`config.mk`:
```
export PLATFORM = asap7
export DESIGN_NAME = hw_mailbox_responder
export DESIGN_NICKNAME = d
export VERILOG_FILES = /design/src/rtl/hw_mailbox_pkg.sv /design/src/rtl/mailbox_checksum.sv /design/src/rtl/hw_mailbox_responder.sv
export SDC_FILE = /design/constraint.sdc
export NUM_CORES = 2
export LEC_CHECK = 0
export BUFFER_PORTS_ARGS = -buffer_cell BUFx2_ASAP7_75t_R
export CAP_MARGIN = 15
export CORE_MARGIN = 1.5
export CORE_UTILIZATION = 56
export CORNER = TC
export DETAILED_ROUTE_END_ITERATION = 7
export PLACE_DENSITY = 0.77
export SLEW_MARGIN = 20
export SYNTH_ARGS = -nofsm -noshare
export SYNTH_HDL_FRONTEND = slang
export SYNTH_SLANG_ARGS = --single-unit
export TNS_END_PERCENT = 20
```
`constraint.sdc`:
```
# times in ps, capacitances in fF
create_clock -name clk -period 10010 [get_ports clk]
set_input_delay 2002 -clock clk [delete_from_list [all_inputs] [get_ports clk]]
set_output_delay 2002 -clock clk [all_outputs]
set_load 0.5 [all_outputs]
```
`src/rtl/hw_mailbox_pkg.sv`:
```
// Shared types and constants for the software/hardware mailbox.
package hw_mailbox_pkg;

    localparam int unsigned N_WORDS = 16;
    localparam int unsigned DATA_W  = 32;
    localparam int unsigned SEQ_W   = 6;
    localparam int unsigned IDX_W   = $clog2(N_WORDS);

    typedef enum logic [2:0] {
        S_IDLE,
        S_CAPTURE,
        S_CHECK,
        S_COMMIT,
        S_DONE,
        S_ERR,
        S_ABORT
    } mb_state_t;

    localparam logic [1:0] CMD_IDLE  = 2'b00;
    localparam logic [1:0] CMD_REQ   = 2'b01;
    localparam logic [1:0] CMD_ABORT = 2'b10;
    localparam logic [1:0] CMD_ILL   = 2'b11;

    localparam logic [1:0] RSP_IDLE  = 2'b00;
    localparam logic [1:0] RSP_DONE  = 2'b01;
    localparam logic [1:0] RSP_ERR   = 2'b10;
    localparam logic [1:0] RSP_ABORT = 2'b11;

endpackage

```
`src/rtl/mailbox_checksum.sv`:
```
// Rotate-left-by-one / XOR frame checksum accumulator with clear and enable.
module mailbox_checksum
    import hw_mailbox_pkg::*;
(
    input  logic              clk,
    input  logic              reset,
    input  logic              clear,
    input  logic              enable,
    input  logic [DATA_W-1:0] data,
    output logic [DATA_W-1:0] acc
);

    always_ff @(posedge clk or posedge reset) begin
        if (reset) begin
            acc <= '0;
        end else if (clear) begin
            acc <= '0;
        end else if (enable) begin
            acc <= {acc[DATA_W-2:0], acc[DATA_W-1]} ^ data;
        end
    end

endmodule

```
`src/rtl/hw_mailbox_responder.sv`:
```
// Hardware end of the Nios mailbox: captures, checksums and commits a
// 16-word frame into a double-buffered active frame, answering with a 4-phase handshake.
module hw_mailbox_responder
    import hw_mailbox_pkg::*;
(
    input  logic        clk,
    input  logic        reset,
    input  logic [1:0]  to_hw_sig,
    input  logic [31:0] to_hw_port0,
    input  logic [31:0] to_hw_port1,
    input  logic [31:0] to_hw_port2,
    input  logic [31:0] to_hw_port3,
    input  logic [31:0] to_hw_port4,
    input  logic [31:0] to_hw_port5,
    input  logic [31:0] to_hw_port6,
    input  logic [31:0] to_hw_port7,
    input  logic [31:0] to_hw_port8,
    input  logic [31:0] to_hw_port9,
    input  logic [31:0] to_hw_port10,
    input  logic [31:0] to_hw_port11,
    input  logic [31:0] to_hw_port12,
    input  logic [31:0] to_hw_port13,
    input  logic [31:0] to_hw_port14,
    input  logic [31:0] to_hw_port15,
    output logic [1:0]  to_sw_sig,
    output logic [31:0] to_sw_port0,
    output logic [31:0] to_sw_port1,
    output logic [7:0]  to_sw_port2,
    input  logic [31:0] game_status,
    input  logic [3:0]  frame_rd_addr,
    output logic [31:0] frame_rd_data,
    output logic        frame_valid,
    input  logic        frame_busy
);

    mb_state_t         state;
    logic [1:0]        sig_q;
    logic [IDX_W-1:0]  idx;
    logic [SEQ_W-1:0]  seq;
    logic              err;
    logic              ovf;
    logic [DATA_W-1:0] acc;
    logic [DATA_W-1:0] hw_words [N_WORDS];
    logic [DATA_W-1:0] shadow   [N_WORDS];
    logic [DATA_W-1:0] active   [N_WORDS];

    assign hw_words[0]  = to_hw_port0;
    assign hw_words[1]  = to_hw_port1;
    assign hw_words[2]  = to_hw_port2;
    assign hw_words[3]  = to_hw_port3;
    assign hw_words[4]  = to_hw_port4;
    assign hw_words[5]  = to_hw_port5;
    assign hw_words[6]  = to_hw_port6;
    assign hw_words[7]  = to_hw_port7;
    assign hw_words[8]  = to_hw_port8;
    assign hw_words[9]  = to_hw_port9;
    assign hw_words[10] = to_hw_port10;
    assign hw_words[11] = to_hw_port11;
    assign hw_words[12] = to_hw_port12;
    assign hw_words[13] = to_hw_port13;
    assign hw_words[14] = to_hw_port14;
    assign hw_words[15] = to_hw_port15;

    assign to_sw_port2   = {seq, err, ovf};
    assign frame_rd_data = active[frame_rd_addr];

    mailbox_checksum u_checksum (
        .clk    (clk),
        .reset  (reset),
        .clear  (state == S_CAPTURE),
        .enable ((state == S_CHECK) && (sig_q == CMD_REQ)),
        .data   (shadow[idx]),
        .acc    (acc)
    );

    always_ff @(posedge clk or posedge reset) begin
        if (reset) begin
            state       <= S_IDLE;
            sig_q       <= CMD_IDLE;
            idx         <= '0;
            seq         <= '0;
            err         <= 1'b0;
            ovf         <= 1'b0;
            to_sw_sig   <= RSP_IDLE;
            to_sw_port0 <= '0;
            to_sw_port1 <= '0;
            frame_valid <= 1'b0;
            for (int unsigned i = 0; i < N_WORDS; i++) begin
                shadow[i] <= '0;
                active[i] <= '0;
            end
        end else begin
            sig_q       <= to_hw_sig;
            frame_valid <= 1'b0;
            case (state)
                S_IDLE: begin
                    case (sig_q)
                        CMD_REQ:   state <= S_CAPTURE;
                        CMD_ILL:   state <= S_ERR;
                        CMD_ABORT: state <= S_ABORT;
                        default:   state <= S_IDLE;
                    endcase
                end
                S_CAPTURE: begin
                    for (int unsigned i = 0; i < N_WORDS; i++) shadow[i] <= hw_words[i];
                    idx   <= '0;
                    state <= (sig_q == CMD_ABORT) ? S_ABORT : S_CHECK;
                end
                S_CHECK: begin
                    if (sig_q == CMD_ABORT) begin
                        state <= S_ABORT;
                    end else if (sig_q != CMD_REQ) begin
                        state <= S_ERR;
                    end else begin
                        idx <= idx + 1'b1;
                        if (idx == IDX_W'(N_WORDS - 1)) state <= S_COMMIT;
                    end
                end
                S_COMMIT: begin
                    for (int unsigned i = 0; i < N_WORDS; i++) active[i] <= shadow[i];
                    frame_valid <= 1'b1;
                    to_sw_port0 <= game_status;
                    to_sw_port1 <= acc;
                    seq         <= seq + 1'b1;
                    ovf         <= frame_busy;
                    err         <= 1'b0;
                    state       <= S_DONE;
                end
                // Each response is shown for at least one cycle before it may be withdrawn.
                S_DONE: begin
                    if (to_sw_sig == RSP_DONE && (sig_q == CMD_IDLE || sig_q == CMD_ABORT)) begin
                        to_sw_sig <= RSP_IDLE;
                        state     <= S_IDLE;
                    end else begin
                        to_sw_sig <= RSP_DONE;
                    end
                end
                S_ERR: begin
                    err <= 1'b1;
                    if (to_sw_sig == RSP_ERR && sig_q == CMD_IDLE) begin
                        to_sw_sig <= RSP_IDLE;
                        state     <= S_IDLE;
                    end else begin
                        to_sw_sig <= RSP_ERR;
                    end
                end
                S_ABORT: begin
                    if (to_sw_sig == RSP_ABORT && sig_q == CMD_IDLE) begin
                        to_sw_sig <= RSP_IDLE;
                        state     <= S_IDLE;
                    end else begin
                        to_sw_sig <= RSP_ABORT;
                    end
                end
                default: state <= S_IDLE;
            endcase
        end
    end

endmodule

```
==> results.md <==
- Post-route setup TNS: 0 ps
- Crit start category: input pin
- Final ANT Viol Nets: 0
- Synth Instances: 5,774
- Clock H-tree levels: 2
- Power Total: ~0.00068 W
- Multi-input logic area: between 300 and 400 sq um
- Final Max Slew Viols: 0
- P_leak: 648 nW
- Max IR drop VDD: 245 uV
- Drt total wl: between 20,000 and 30,000 microns
- Kind of cell adding the most delay to the critical path: buffers and inverters
- Hold Crit Start: active[328]$_DFFE_PP0P_
- Crit Path Max Fanout: 76
- Antenna fix cells: 0
- Latest clock arrival within the worst-skew pair: between 100 and 150 ps
- Crit share post-route: between 40% and 50%
- Slowest-stage cell, CP: BUFx3
- FF+latch count, synth: 1,140
- Cts hold-fix bufs: 0
- Setup bufs post-CTS: 0
- Min cycle time layout: 4497 ps
- Crit path arrival time: 2495 ps
- Slew margin rel.: 9.05%
- Vias: 65,165
- Setup crit end kind: output port
- Initial core utilization: 56.5%
- Iter 0 DRT Violations: 2,283
- Cell Area, Placed: 941 sq um
- CTS tree: built
- Worst slack, placed: 5537 ps
- Max Cap Viol: 0
- Final setup viols: 0
- Buf/Inv on CP: 4
- Final hold vios: 0
- Cell Area, Synth: 862 sq um
- Post-route DRC violation count: 0
- Clock root buffer: BUFx8
- Core Rows: 144
- Worst Setup EP: frame_rd_data[14]
- Die Width: 42.2 microns
- CP cell instances: BUFx4, INVx4, BUFx3, OA211x2, OR3x1, AND3x1, AO21x1, BUFx2
- Internal reg-to-reg setup slack: 9329 ps
- Final instance area: roughly 970 sq um
- Reg-to-Reg End: shadow[264]$_DFFE_PP0P_
- Port buffer count: 659
- Synthesis-to-finish area growth: 13.0%
- Synth warn: 1
- Max frequency: 222 MHz
- # resized after CTS: 0
- Max Root-Sink Buffers: 3
- Vias in the first global route: 54,315
- Gpl congestion: 0.650
- Nets: about 8,000
- Fill count: 8,004
- Ports: 660
- Distinct cells, synth: 36
- Largest net degree at the start of global routing: 164
- Crit path from: frame_rd_addr[1]
- Worst endpoint required time: roughly 8000 ps
- Power per Cell Area: 702 nW/um^2
- Sequential share of the synthesized area: around 50%
- Clock slew seen by the registers of the worst setup and hold paths: between 15 and 20 ps
- Router iterations before antenna repair: 5
- Run status: finished, final reports clean
- Die height: between 40 and 50 microns
- Crit path depth: 8
- DR WL/cell: 3.58 microns
- Least-Margin Pin Slew: 291 ps
- DPL Wire Length: approximately 20,000 microns
- Core area: ~1500 sq um
- Num CTS Buffers: 60
- Register Area: 432 sq um
- Mean Syn Cell Area: 0.149 sq um
- Crit Reg-Reg Startpoint: state[1]$_DFFE_PP0P_
- Non-Filler Instances: approximately 7,600
- Die ar.: roughly 1800 sq um
- Unrepaired setup endpoints after global routing: no
- Grt total ovfl: 0
- Setup ws final: about 5500 ps
- Share of layout cells above drive strength 1: 32.0%
- Hold Crit Class: reg2reg
- CTS sink count: 1,140
- Worst Skew: 15.2 ps
- DR vias/cell: roughly 8.5
- Cells after DPL: 7,513
- Largest stage delay, worst path: 88 ps
- All-Layer GR Usage: approximately 18%
- Critical path class: in2out
- Reg2Reg Depth: 10
- Global-route wire length before repair: 37,800 microns
## where the power goes
part            total, W  internal, W  switching [W]
sequential      0.000311     0.000238      0.0000725
combinational   0.000278     0.000148       0.000130
clock          0.0000947    0.0000458      0.0000488
## final cells by class
cell class | instances | area share, %
clock buffers | 82 | 2.20
flip-flops and latches | 1140 | 44.4
repair buffers | 754 | 6.70
inverters | 356 | 1.63
tie cells | 1140 | 5.12
well taps | 361 | 1.08
clock inverters | 27 | 0.255
multi-input cells | 3784 | 38.6
## synthesized netlist by cell type, drive strengths merged
library cell | count | area share, %
AND4 | 6 | 0.071
OR2 | 45 | 0.46
OR4 | 1 | 0.012
DFFASRHQN | 1140 | 50
AND2 | 221 | 2.3
AO22 | 39 | 0.60
AOI21 | 327 | 4.4
OR3 | 99 | 1.0
INV | 356 | 1.8
NOR3 | 11 | 0.20
AO21 | 340 | 3.5
AO221 | 53 | 0.90
NOR2 | 28 | 0.28
NAND2 | 1032 | 10
AO222 | 11 | 0.22
AND3 | 332 | 3.4
OA21 | 843 | 10
AOI22 | 1 | 0.017
OA22 | 16 | 0.27
AO33 | 11 | 0.19
BUF | 493 | 4.4
OR5 | 1 | 0.014
OA211 | 267 | 3.6
XNOR2 | 26 | 0.48
AO211 | 21 | 0.57
OAI21 | 33 | 0.45
TIEHI | 1 | 0.0051
OAI22 | 20 | 0.34
## cell usage in the layout (no fill, tap or decap), drive strengths merged
cell type,Yosys,final
DFFASRHQN,1140,1140
OA21,843,843
BUF,493,836
AO222,11,11
NOR2,28,28
AND3,332,332
OA211,267,267
OR2,45,45
TIEHI,1,1140
AND4,6,6
INV,356,382
OA22,16,16
NOR3,11,11
OR4,1,1
OAI22,20,20
AO211,21,21
AOI21,327,327
CKINVDC,0,1
OAI21,33,33
AO21,340,340
AO33,11,11
NAND2,1032,1032
AND2,221,221
AOI22,1,1
AO22,39,39
AO221,53,53
OR3,99,99
OR5,1,1
XNOR2,26,26
## sequential cells by signal, indices dropped and copies added (netlist names)
register        count
idx                 4
frame_valid         1
shadow            512
active            512
seq                 6
u_checksum.acc     32
to_sw_port0        32
ovf                 1
to_sw_port1        32
sig_q               2
state               3
to_sw_sig           2
err                 1
## through the flow
| step | hold slack (ps) | utilization, % |
|---|---|---|
| floorplan | 55.5 | - |
| global placement | 56.8 | 61.7 |
| detailed placement | 57.7 | 61.7 |
| CTS | 57.1 | 63.3 |
| global route | 58.5 | 63.9 |
| finish | 56.5 | 63.9 |
## worst reg2reg max path: stages (launching register included)
cell and delay [ps]:
DFFASRHQNx1 93, INVx1 34, OR3x2 89, BUFx3 86, BUFx6f 81, BUFx24 32
BUFx6f 69, BUFx24 48, BUFx24 62, NAND2x1 40, OA21x2 25
## metal layers
layer	track usage, %	vias to the layer above	wire length [microns]	part of all wire (%)
M7	0.268	-	47	0.17
M6	0.333	8	74	0.27
M5	7.00	34	1780	6.5
M4	9.92	891	5470	20
M3	32.3	7110	12300	45
M2	38.3	35844	7720	28
M1	-	21278	-	-
## how the worst min path moves through the flow
stage / end / slack (ps) / cells past startpoint
after floorplan: active[320]$_DFFE_PP0P_ / 55 / 1
after global placement: active[336]$_DFFE_PP0P_ / 57 / 1
after detailed placement: active[328]$_DFFE_PP0P_ / 58 / 1
after CTS: active[328]$_DFFE_PP0P_ / 57 / 1
after global routing: active[321]$_DFFE_PP0P_ / 59 / 1
final: active[328]$_DFFE_PP0P_ / 57 / 1
## cells by family after synthesis
family                 share of synthesized area [%]
AO/OA/AOI/OAI                                   25.0
XOR/XNOR                                       0.484
buffers and inverters                           6.17
flip-flops                                      50.2
other                                        0.00508
AND/OR/NAND/NOR                                 18.2
Note: power is estimated with default switching activity, not from simulation.
